--- src/rtl/call_attendant_panel_pkg.sv ---
// Shared definitions for the attendant call panel: FSM state encoding,
// a constant-safe ceiling log2 helper and the default seat-index width.
package call_attendant_panel_pkg;

    typedef enum logic [1:0] {
        ST_IDLE    = 2'd0,
        ST_SERVE   = 2'd1,
        ST_CANCEL  = 2'd2,
        ST_RELEASE = 2'd3
    } panel_state_t;

    // Ceiling log2, never below 1 so a 2-seat panel still gets a 1-bit index
    function automatic int clog2(input int value);
        int result;
        int v;
        result = 0;
        v = value - 1;
        while (v > 0) begin
            result = result + 1;
            v = v >> 1;
        end
        if (result < 1) begin
            result = 1;
        end
        return result;
    endfunction

    localparam int DEFAULT_SEATS  = 4;
    localparam int DEFAULT_SEAT_W = clog2(DEFAULT_SEATS);

endpackage

--- src/rtl/call_attendant_panel_rr_arbiter.sv ---
// Combinational round-robin winner search. The search starts one seat
// after the pointer and wraps, so the seat named by the pointer (the one
// served last) has the lowest priority.
module call_rr_arbiter
    import call_attendant_panel_pkg::*;
#(
    parameter  int N_SEATS = DEFAULT_SEATS,
    localparam int SEAT_W  = clog2(N_SEATS)
) (
    input  logic [N_SEATS-1:0] req,
    input  logic [SEAT_W-1:0]  ptr,
    output logic [SEAT_W-1:0]  grant,
    output logic               any_req
);

    int                cand;
    logic [SEAT_W-1:0] cand_idx;

    // Walk the seats from ptr+1 around to ptr and keep the first lit one
    always_comb begin
        grant    = ptr;
        any_req  = 1'b0;
        cand     = 0;
        cand_idx = '0;
        for (int off = 1; off <= N_SEATS; off++) begin
            cand     = (int'(ptr) + off) % N_SEATS;
            cand_idx = SEAT_W'(cand);
            if (!any_req && req[cand_idx]) begin
                grant   = cand_idx;
                any_req = 1'b1;
            end
        end
    end

endmodule

--- src/rtl/call_attendant_panel.sv ---
// Attendant-side call panel. Picks one lit seat round-robin, shows it to
// the attendant and, on an ack press, holds that seat's cancel line until
// its light clears (or gives up after CANCEL_MAX cycles and flags stuck).
// Optional feature macro: CALL_TIMEOUT_EN enables the SERVE wait counter
// and the escalate output; without it escalate is tied low.
module call_attendant_panel
    import call_attendant_panel_pkg::*;
#(
    parameter  int N_SEATS    = DEFAULT_SEATS,
    parameter  int CANCEL_MAX = 8,
    parameter  int TIMEOUT    = 64,
    localparam int SEAT_W     = clog2(N_SEATS)
) (
    input  logic               clk,
    input  logic               rst_n,
    input  logic [N_SEATS-1:0] light_state,
    input  logic               ack,
    output logic [N_SEATS-1:0] cancel,
    output logic               seat_valid,
    output logic [SEAT_W-1:0]  seat_idx,
    output logic [SEAT_W:0]    pending,
    output logic               stuck,
    output logic               escalate
);

    localparam int CW = clog2(CANCEL_MAX + 1);

    panel_state_t       state;
    panel_state_t       state_next;

    logic [N_SEATS-1:0] light_q;
    logic               ack_q;
    logic               ack_rise;
    logic [SEAT_W-1:0]  rr_ptr;
    logic [SEAT_W-1:0]  grant;
    logic               any_req;
    logic [CW-1:0]      cancel_cnt;
    logic               cancel_expired;
    logic               seat_lit;
    logic [SEAT_W:0]    lit_count;

    // A held ack button counts as a single press
    assign ack_rise       = ack & ~ack_q;
    assign seat_lit       = light_state[seat_idx];
    assign cancel_expired = (cancel_cnt == CW'(CANCEL_MAX - 1));

    // The arbiter looks at the registered lights, giving two edges from a
    // seat lighting up to it being shown to the attendant
    call_rr_arbiter #(
        .N_SEATS (N_SEATS)
    ) u_arbiter (
        .req     (light_q),
        .ptr     (rr_ptr),
        .grant   (grant),
        .any_req (any_req)
    );

    // Count lit seats for the pending display
    always_comb begin
        lit_count = '0;
        for (int i = 0; i < N_SEATS; i++) begin
            lit_count = lit_count + {{SEAT_W{1'b0}}, light_state[i]};
        end
    end

    // State register
    always_ff @(posedge clk or negedge rst_n) begin
        if (!rst_n) begin
            state <= ST_IDLE;
        end else begin
            state <= state_next;
        end
    end

    // Next-state logic: a self-cancel in SERVE wins over a same-cycle ack
    always_comb begin
        state_next = state;
        case (state)
            ST_IDLE: begin
                if (any_req) begin
                    state_next = ST_SERVE;
                end
            end
            ST_SERVE: begin
                if (!seat_lit) begin
                    state_next = ST_IDLE;
                end else if (ack_rise) begin
                    state_next = ST_CANCEL;
                end
            end
            ST_CANCEL: begin
                if (!seat_lit || cancel_expired) begin
                    state_next = ST_RELEASE;
                end
            end
            ST_RELEASE: begin
                state_next = ST_IDLE;
            end
            default: begin
                state_next = ST_IDLE;
            end
        endcase
    end

    // Datapath registers: input sampling, selected seat, pointer, counters
    always_ff @(posedge clk or negedge rst_n) begin
        if (!rst_n) begin
            light_q    <= '0;
            ack_q      <= 1'b0;
            pending    <= '0;
            seat_idx   <= '0;
            rr_ptr     <= SEAT_W'(N_SEATS - 1);
            cancel_cnt <= '0;
            stuck      <= 1'b0;
        end else begin
            light_q <= light_state;
            ack_q   <= ack;
            pending <= lit_count;
            if (state == ST_IDLE && any_req) begin
                seat_idx <= grant;
            end
            if (state == ST_RELEASE) begin
                rr_ptr <= seat_idx;
            end
            if (state == ST_CANCEL) begin
                cancel_cnt <= cancel_cnt + 1'b1;
            end else begin
                cancel_cnt <= '0;
            end
            if (state == ST_CANCEL && seat_lit && cancel_expired) begin
                stuck <= 1'b1;
            end
        end
    end

`ifdef CALL_TIMEOUT_EN
    localparam int TW = clog2(TIMEOUT + 1);

    logic [TW-1:0] wait_cnt;

    // Saturating count of cycles spent waiting for the attendant in SERVE
    always_ff @(posedge clk or negedge rst_n) begin
        if (!rst_n) begin
            wait_cnt <= '0;
        end else if (state == ST_SERVE) begin
            if (wait_cnt != TW'(TIMEOUT)) begin
                wait_cnt <= wait_cnt + 1'b1;
            end
        end else begin
            wait_cnt <= '0;
        end
    end
`endif

    // Outputs decoded from state so an async reset drops cancel immediately
    always_comb begin
        cancel     = '0;
        seat_valid = (state == ST_SERVE) || (state == ST_CANCEL);
        if (state == ST_CANCEL) begin
            cancel[seat_idx] = 1'b1;
        end
`ifdef CALL_TIMEOUT_EN
        escalate = (state == ST_SERVE) && (wait_cnt >= TW'(TIMEOUT));
`else
        escalate = 1'b0;
`endif
    end

endmodule

--- config.mk ---
export PLATFORM = ihp-sg13g2
export DESIGN_NAME = call_attendant_panel
export DESIGN_NICKNAME = d
export VERILOG_FILES = /design/src/rtl/call_attendant_panel_pkg.sv /design/src/rtl/call_attendant_panel_rr_arbiter.sv /design/src/rtl/call_attendant_panel.sv
export SDC_FILE = /design/constraint.sdc
export NUM_CORES = 1
export LEC_CHECK = 0
export BUFFER_PORTS_ARGS = -buffer_cell sg13g2_buf_4
export CORE_MARGIN = 24
export CORE_UTILIZATION = 40
export DETAILED_ROUTE_END_ITERATION = 16
export SKIP_CTS_REPAIR_TIMING = 1
export SYNTH_ARGS = -nofsm -noshare
export SYNTH_HDL_FRONTEND = slang
export SYNTH_SLANG_ARGS = --single-unit
--- constraint.sdc ---
create_clock -name clk -period 1.1 [get_ports clk]
set_input_delay 0.11 -clock clk [delete_from_list [all_inputs] [get_ports clk]]
set_output_delay 0.11 -clock clk [all_outputs]
set_load 0.1 [all_outputs]
==> impl_metrics.py, run 1 <==
metrics = {
    "status": {
        "status": "complete, no violations",
    },
    "worst_setup_path": {
        "required_ns": 0.99,
        "rr_startpoint": "seat_idx[0]",
        "start_kind": "flip-flop",
        "path_class": "flip-flop to output pin",
        "path_max_fanout": 6,
        "startpoint": "state[1]",
        "r2r_slack_ns": 0.24,
        "reg2reg_to": "state[1]",
        "cp-end-kind": "output pin",
        "crit_arrival_ns": 0.90,
        "rr_worst_depth": 4,
    },
    "global_routing": {
        "grt_max_degree": 9,
        "busiest_layer": "Metal2",
        "grt_pass1_vias": 642,
        "antenna_found_initial": 0,
        "grt.metal2_usage": 0.0868,
        "use_metal3": 0.0471,
        "global_route.usage.metal4": 0,
        "grt_util_all_layers": 0.0322,
        "grt_overflow": 0,
        "grt_pass1_wl_um": 4180,
    },
    "final_layout": {
        "final_cells": 112,
        "drive_gt1_frac": 0.295,
        "postLayoutCellArea_sq_mm": 0.00200,
        "fillers": 211,
        "n_antenna_cell": 0,
        "nNetsFinal": 120,
        "area_growth_pct": 25.7,
    },
    "synthesis": {
        "synth-warning-count": 1,
        "syn-num-nets": 89,
        "seq_area_frac_synth": 0.584,
        "ys.flop_type": "dfrbpq_1",
        "synth.avg_cell_area_sq_um": 19.4,
        "netlist_instances": 82,
        "synth_top_area_frac": 0.584,
        "netlist_top_cells_count": "dfrbpq_1, nor2_1, o21ai_1, nor3_1, nand2_1",
        "yosysUniqueCellTypes": 25,
        "synth-seq-cells": 19,
        "synth_top_area_cell": "dfrbpq_1",
        "ys_top_cells_by_area": "dfrbpq_1, nor2_1, o21ai_1",
        "yosysMostFrequentCell": "dfrbpq_1",
        "synth.cell_area_sq_mm": 0.00159,
    },
    "route": {
        "routed-wl-metal3_um": 1060,
        "drtIter0Drc": 55,
        "wl_per_cell_um": 23.6,
        "wl_metal2_um": 1580,
        "wl_um": 2640,
        "drtAntennaViolNets": 0,
        "avgViaCountPerCell": 5.66,
        "drt_first_pass_iters": 4,
        "dr_wl_metal4_um": 7,
        "drc": 0,
        "vias": 634,
    },
    "placement": {
        "port-buffer-count": 17,
        "post-place-cells": 102,
        "place.gp.congestion": 0.482,
        "hpwl_um": 2060,
        "dpl-instance-area_sq_mm": 0.00189,
    },
    "die": {
        "die_y_um": 111,
        "die_w_um": 111,
        "start_util": 0.419,
        "dieArea_sq_mm": 0.0124,
        "nWellTaps": 0,
        "pin_count": 19,
        "core_area_sq_mm": 0.00380,
        "rows": 16,
    },
    "clock_network": {
        "h-tree-depth": 2,
        "cts_tree": "built",
        "clkTransAtPathRegs_ns": 0.06,
        "insertion_delay_ns": 0.20,
        "clock_path_buffers": 2,
        "cts_made_buffers": 5,
        "cts.sinks": 19,
        "cts_root_buf": "buf_2",
    },
    "timing": {
        "worst_slew_pin_slew_ns": 0.251,
        "rsz0062_at_grt": "false",
        "hold_viol": 0,
        "slew_viol_final": 0,
        "fin_tns_setup_ns": 0,
        "finalSetupViolCount": 0,
        "finalCriticalPeriod_ns": 1.01,
        "drv_fanout": 0,
        "min_period_over_period": 0.921,
        "skew_ns": 0.00990,
        "fmax_mhz": 988,
        "max_slew_margin": 0.900,
    },
    "power_and_ir_drop": {
        "switching_share": 0.338,
        "p_clk_frac": 0.107,
        "p_per_area_mw_per_mm2": 1120,
        "p_leak_nw": 126,
        "power_frac_seq": 0.545,
        "p_sw_mw": 0.759,
        "ir_worst_vdd_mv": 5.37,
        "intPower_mw": 1.49,
        "combPwrFrac": 0.348,
    },
    "run": {
        "cap_violations": 0,
    },
    "hold_path": {
        "min_delay_worst_endpoint": "light_q[1]",
        "min_path_cells": 1,
        "worstHoldStart": "light_state[1]",
        "min_path_type": "input pin to flip-flop",
    },
}
==> metal layers <==
metal	share of wire	up-vias
Metal5	0	-
Metal4	0.0026	0
Metal3	0.40	4
Metal2	0.60	272
Metal1	-	358
==> power groups by stage <==
stage	Combinational (mW)	Clock [mW]	Sequential [mW]
2_1_floorplan	0.417	0	1.38
3_3_place_gp	0.776	0	1.24
3_5_place_dp	0.781	0	1.24
4_1_cts	0.783	0.244	1.23
5_1_grt	0.835	0.277	1.24
6_report	0.782	0.240	1.22
==> state kept, by name (all words and copies together) (netlist names) <==
signal      cells
cancel_cnt      4
light_q         4
pending         3
rr_ptr          2
seat_idx        2
state           2
ack_q           1
stuck           1
==> through the flow <==
step                      total power [mW]  hold WS [ns]  setup slack, ns   util
after floorplan                       1.79         0.142           0.0157      -
after detailed placement              2.02         0.210            0.259  0.497
after global placement                2.01         0.209            0.231  0.497
final                                 2.25        0.0251           0.0874  0.527
after global routing                  2.35      0.000631          0.00281  0.527
after CTS                             2.26      -0.00293           0.0581  0.510
==> cell usage in the layout, fill, tap and decap left out, types with 3 or more instances in the layout <==
cell type and count:
buf_1 5, mux2_2 3, nor3_1 4, xor2_1 4, buf_4 16, dfrbpq_1 17, xnor2_1 3, dlygate4sd3_1 3
nand2_1 5, o21ai_1 8, a21o_1 3, nor2_1 8, buf_2 5
==> critical path, cell delays in order (launching register included) <==
cell	delay [ns]
dfrbpq_1	0.26
nand3b_1	0.19
nor2_2	0.09
buf_4	0.17
==> layout make-up <==
cell class,count,area (sq um),share of cell area
Sequential cell,19,934,0.466
Multi-Input combinational cell,60,666,0.332
Timing Repair Buffer,25,341,0.170
Clock buffer,5,45.4,0.0226
Tie cell,1,7.26,0.00362
Clock inverter,1,5.44,0.00271
Inverter,1,5.44,0.00271
==> logic make-up (layout without fill, tap and decap cells) <==
group           Yosys count  after routing  share of synthesized area
compound gates           13             13                     0.0808
xor+xnor                  7              7                     0.0637
buf+inv                   2             32                    0.00796
flops                    19             19                      0.584
mux                       4              4                     0.0489
other cells               1              1                    0.00455
simple gates             36             36                      0.210
==> worst max-delay path by stage <==
stage | slack (ns) | to | depth (start not counted)
after floorplan | 0.02 | cancel[1] | 2
after global placement | 0.23 | state[0] | 4
after detailed placement | 0.26 | state[1] | 4
after CTS | 0.06 | cancel[3] | 3
after global routing | 0.003 | cancel[0] | 3
final | 0.09 | cancel[3] | 3
Note: power is estimated with default switching activity, not from simulation.
==> inputs of run 2 (changes only) <==
--- a/config.mk
+++ b/config.mk
@@ -5,10 +5,10 @@
 export SDC_FILE = /design/constraint.sdc
 export NUM_CORES = 1
 export LEC_CHECK = 0
-export BUFFER_PORTS_ARGS = -buffer_cell sg13g2_buf_4
 export CORE_MARGIN = 24
 export CORE_UTILIZATION = 40
 export DETAILED_ROUTE_END_ITERATION = 16
+export DONT_BUFFER_PORTS = 1
 export SKIP_CTS_REPAIR_TIMING = 1
 export SYNTH_ARGS = -nofsm -noshare
 export SYNTH_HDL_FRONTEND = slang
==> impl_metrics.py, run 2 (synthesis results as in run 1) <==
metrics = {
    "power_and_ir_drop": {
        "p_clk_frac": 0.108,
        "combPwrFrac": 0.310,
        "power_frac_seq": 0.581,
        "p_leak_nw": 127,
        "ir_worst_vdd_mv": 2.79,
        "switching_share": 0.341,
        "p_sw_mw": 0.748,
        "intPower_mw": 1.45,
        "p_per_area_mw_per_mm2": 1140,
    },
    "route": {
        "drt_first_pass_iters": 4,
        "dr_wl_metal4_um": 43,
        "drc": 0,
        "vias": 652,
        "wl_metal2_um": 1710,
        "drtAntennaViolNets": 0,
        "drtIter0Drc": 60,
        "routed-wl-metal3_um": 1110,
        "avgViaCountPerCell": 6.21,
        "wl_um": 2860,
        "wl_per_cell_um": 27.2,
    },
    "worst_setup_path": {
        "max_stage_delay_ns": 0.26,
        "required_ns": 0.99,
        "crit_buf_inv": 1,
        "path_class": "flip-flop to output pin",
        "crit_chain": "nand3b_1 > nor2_2 > buf_8",
        "start_kind": "flip-flop",
        "cp-end-kind": "output pin",
        "crit_family": "simple AND/OR/NAND/NOR gates",
        "path_max_fanout": 8,
        "crit_arrival_ns": 0.90,
        "cp_slowest_cell": "dfrbpq_2",
    },
    "clock_network": {
        "h-tree-depth": 2,
        "clkTransAtPathRegs_ns": 0.06,
        "insertion_delay_ns": 0.20,
        "cts.sinks": 19,
        "cts_tree": "built",
        "cts_root_buf": "buf_2",
        "cts_made_buffers": 5,
        "clock_path_buffers": 2,
    },
    "die": {
        "die_y_um": 111,
        "dieArea_sq_mm": 0.0124,
        "rows": 16,
        "pin_count": 19,
        "start_util": 0.419,
        "die_w_um": 111,
        "core_area_sq_mm": 0.00380,
        "nWellTaps": 0,
    },
    "global_routing": {
        "antenna_found_initial": 0,
        "grt_overflow": 0,
        "grt_pass1_wl_um": 4260,
        "grt_pass1_vias": 647,
        "grt_max_degree": 20,
        "grt_util_all_layers": 0.0334,
    },
    "timing": {
        "slew_viol_final": 0,
        "rsz0062_at_grt": "false",
        "max_slew_margin": 0.830,
        "whs_ns": 0.0247,
        "skew_ns": 0.00893,
        "finalSetupViolCount": 0,
        "fin_tns_setup_ns": 0,
        "fmax_mhz": 993,
        "min_period_over_period": 0.915,
        "hold_viol": 0,
        "worst_slew_pin_slew_ns": 0.426,
        "finalCriticalPeriod_ns": 1.01,
        "drv_fanout": 0,
        "worst_slack_ns": 0.0934,
    },
    "final_layout": {
        "area_growth_pct": 21.2,
        "reg.largest.list": "cancel_cnt x4, light_q x4, pending x3",
        "drive_gt1_frac": 0.238,
        "n_antenna_cell": 0,
        "nNetsFinal": 113,
        "final_cell_mix": "dfrbpq_1, buf_2, dlygate4sd3_1",
        "utilization": 0.508,
        "final_cells": 105,
        "layout_commonest_cell": "dfrbpq_1",
    },
    "placement": {
        "place.gp.congestion": 0.478,
        "port-buffer-count": 0,
        "dp_slack_ns": 0.251,
        "post-place-cells": 90,
        "hpwl_um": 2010,
    },
    "run": {
        "cap_violations": 0,
    },
    "hold_path": {
        "min_path_type": "input pin to flip-flop",
    },
    "status": {
        "status": "complete, no violations",
    },
}
## run 2: cell types whose count changed in the layout (fill, tap and decap cells not counted)
cell,previous run,this run
dfrbpq_1,17,16
buf_2,5,9
buf_4,16,2
buf_1,5,1
buf_8,1,2
dlygate4sd3_1,3,9
dfrbpq_2,2,3
## run 2: path summary, 6_finish.rpt
kind	from	to	slack [ns]	depth (start not counted)
min in group asynchronous	rst_n	ack_q	0.46	1
max in group asynchronous	rst_n	light_q[2]	0.50	1
hold / removal	light_state[0]	pending[1]	0.02	2
setup reg to reg	seat_idx[0]	state[0]	0.23	4
setup / recovery	seat_idx[1]	cancel[3]	0.09	3
hold reg to reg	stuck	stuck	0.29	1
## run 2: power groups by stage
stage                     logic [mW]  registers [mW]  clock network (mW)
final                          0.682            1.28               0.238
after global routing           0.730            1.30               0.276
after CTS                      0.660            1.28               0.246
after detailed placement       0.653            1.29                   0
after global placement         0.650            1.28                   0
after floorplan                0.417            1.38                   0
## run 2: metal layers
metal | part of all wire | global-route usage | vias up
Metal1 | - | - | 340
Metal2 | 0.60 | 0.0879 | 300
Metal3 | 0.39 | 0.0503 | 12
Metal4 | 0.015 | 0 | 0
Metal5 | 0 | 0 | -
## run 2: cell type report
| type | count | area, sq um |
|---|---|---|
| timing repair buffer | 18 | 267 |
| sequential | 19 | 936 |
| tie | 1 | 7.26 |
| inverter | 1 | 5.44 |
| clock inverter | 1 | 5.44 |
| fill | 225 | 1870 |
| clock buffer | 5 | 45.4 |
| multi-input combinational | 60 | 666 |
## run 2: worst reg2reg max path: cells and delay by family, from the launching register on
kind | cells | stage delay, ns
simple gates | 1 | 0.12
compound gates | 1 | 0.11
flops | 1 | 0.24
mux | 2 | 0.28
## run 2: through the flow
step | instance area (sq um) | total power [mW]
2_1_floorplan | 1620 | 1.79
3_3_place_gp | 1730 | 1.93
3_5_place_dp | 1730 | 1.95
4_1_cts | 1780 | 2.18
5_1_grt | 1930 | 2.30
6_report | 1930 | 2.20
==> inputs of run 3 (changes only) <==
--- a/config.mk
+++ b/config.mk
@@ -5,6 +5,7 @@
 export SDC_FILE = /design/constraint.sdc
 export NUM_CORES = 1
 export LEC_CHECK = 0
+export ABC_AREA = 1
 export CORE_MARGIN = 24
 export CORE_UTILIZATION = 40
 export DETAILED_ROUTE_END_ITERATION = 16
==> impl_metrics.py, run 3 <==
metrics = {
    "worst_setup_path": {
        "r2r_slack_ns": 0.08,
        "cp-end-kind": "output pin",
        "start_kind": "flip-flop",
        "path_max_fanout": 8,
        "crit_arrival_ns": 0.92,
        "required_ns": 0.99,
        "crit_chain": "inv_1 > nand2_2 > buf_4 > nor3_2 > buf_8",
        "max_stage_delay_ns": 0.20,
        "cp_slowest_cell": "dfrbpq_2",
        "path_class": "flip-flop to output pin",
    },
    "synthesis": {
        "netlist_top_cells_count": "nand2_1, dfrbpq_1, nor2_1, inv_1, nor3_1",
        "synth-warning-count": 1,
        "ys_top_cells_by_area": "dfrbpq_1, nand2_1, nor2_1",
        "seq_area_frac_synth": 0.511,
        "synth_top_area_frac": 0.511,
        "synth-seq-cells": 19,
        "synth.avg_cell_area_sq_um": 14.1,
        "yosysMostFrequentCell": "nand2_1",
        "netlist_instances": 129,
        "synth_top_area_cell": "dfrbpq_1",
        "synth.cell_area_sq_mm": 0.00182,
        "yosysUniqueCellTypes": 21,
        "ys.flop_type": "dfrbpq_1",
        "syn-num-nets": 136,
    },
    "timing": {
        "skew_ns": 0.00586,
        "min_period_over_period": 0.932,
        "hold_viol": 0,
        "rsz0062_at_grt": "true",
        "worst_slack_ns": 0.0747,
        "drv_fanout": 1,
        "slew_viol_final": 0,
        "max_slew_margin": 0.815,
        "fmax_mhz": 975,
        "finalSetupViolCount": 0,
        "finalCriticalPeriod_ns": 1.03,
        "worst_slew_pin_slew_ns": 0.463,
    },
    "placement": {
        "place.gp.congestion": 0.470,
        "hpwl_um": 2260,
        "dp_slack_ns": 0.00106,
        "post-place-cells": 136,
        "dpl-instance-area_sq_mm": 0.00197,
        "port-buffer-count": 0,
    },
    "power_and_ir_drop": {
        "p_clk_frac": 0.098,
        "p_per_area_mw_per_mm2": 1250,
        "intPower_mw": 1.62,
        "p_leak_nw": 146,
        "power_frac_seq": 0.479,
        "combPwrFrac": 0.423,
        "p_sw_mw": 1.10,
        "ir_worst_vdd_mv": 7.26,
        "switching_share": 0.403,
    },
    "die": {
        "core_area_sq_mm": 0.00432,
        "nWellTaps": 0,
        "pin_count": 19,
        "rows": 17,
        "die_w_um": 115,
        "dieArea_sq_mm": 0.0133,
        "die_y_um": 115,
        "start_util": 0.421,
    },
    "status": {
        "violations": "fanout limit",
        "status": "complete, but fails checks",
    },
    "final_layout": {
        "nNetsFinal": 157,
        "area_growth_pct": 19.7,
        "reg.largest.list": "cancel_cnt x4, light_q x4, pending x3",
        "postLayoutCellArea_sq_mm": 0.00218,
        "n_antenna_cell": 0,
        "final_cells": 151,
        "final_cell_mix": "nand2_1, nor2_1, dfrbpq_1",
        "drive_gt1_frac": 0.238,
        "layout_commonest_cell": "nand2_1",
    },
    "route": {
        "vias": 791,
        "drc": 0,
        "drtAntennaViolNets": 0,
        "avgViaCountPerCell": 5.24,
        "wl_per_cell_um": 20.1,
        "wl_um": 3030,
        "drtIter0Drc": 65,
        "drt_first_pass_iters": 4,
    },
    "clock_network": {
        "cts_tree": "built",
        "cts_root_buf": "buf_2",
        "cts_made_buffers": 5,
        "insertion_delay_ns": 0.20,
        "h-tree-depth": 2,
        "clkTransAtPathRegs_ns": 0.06,
        "clock_path_buffers": 2,
        "cts.sinks": 19,
    },
    "run": {
        "cap_violations": 0,
    },
    "global_routing": {
        "grt_pass1_vias": 752,
        "grt_max_degree": 20,
        "grt_pass1_wl_um": 4510,
        "grt_util_all_layers": 0.0313,
        "grt_overflow": 0,
        "antenna_found_initial": 0,
    },
    "hold_path": {
        "min_path_type": "input pin to flip-flop",
    },
}
## run 3: routing by layer
layer | wire length (um) | global-route usage | part of all wire
Metal3 | 1260 | 0.0501 | 0.42
Metal2 | 1740 | 0.0786 | 0.58
Metal4 | 21 | 0 | 0.0069
Metal5 | 0 | 0 | 0
## run 3: layout make-up
class                      count  area (sq um)
clock inverter                 1          5.44
fill                         255          2140
multi-input combinational     90           806
sequential                    19           940
inverter                      17           105
clock buffer                   7          59.9
tie                            1          7.26
timing repair buffer          16           256
## run 3: worst paths after layout
| path | from | endpoint | cells after the start |
|---|---|---|---|
| max | state[0] | cancel[2] | 5 |
| min | light_state[2] | pending[2] | 2 |
| max reg2reg | rr_ptr[0] | seat_idx[1] | 9 |
| min reg2reg | cancel_cnt[0] | cancel_cnt[0] | 1 |
| max in group asynchronous | rst_n | light_q[2] | 1 |
| min in group asynchronous | rst_n | state[0] | 1 |
## run 3: critical path: cells and delay by family (launching register included)
family	cells	cell delay, ns
buf+inv	3	0.31
flops	1	0.20
simple gates	2	0.21
## run 3: cells by family (layout without fill, tap and decap cells)
family / after synthesis / after routing / share of synthesized area
buffers and inverters: 19 / 41 / 0.0638
DFF: 19 / 19 / 0.511
and+or+nand+nor: 76 / 76 / 0.335
xor gates and xnor gates: 4 / 4 / 0.0319
AOI/OAI and AO/OA: 10 / 10 / 0.0538
other: 1 / 1 / 0.00399
## run 3: metrics by stage
stage	setup TNS (ns)	util	hold slack (ns)	power (mW)
3_3_place_gp	0	0.457	0.143	2.40
6_report	0	0.505	0.0344	2.72
2_1_floorplan	0	-	0.142	2.19
3_5_place_dp	0	0.457	0.143	2.42
5_1_grt	-0.0515	0.505	0.0178	2.89
4_1_cts	-0.0740	0.472	-0.0754	2.68
## run 3: power by group through the flow
stage,clock network (mW),logic [mW],registers [mW]
global placement,0,1.09,1.30
finish,0.265,1.15,1.30
floorplan,0,0.790,1.40
global route,0.303,1.27,1.32
CTS,0.275,1.12,1.29
detailed placement,0,1.12,1.31
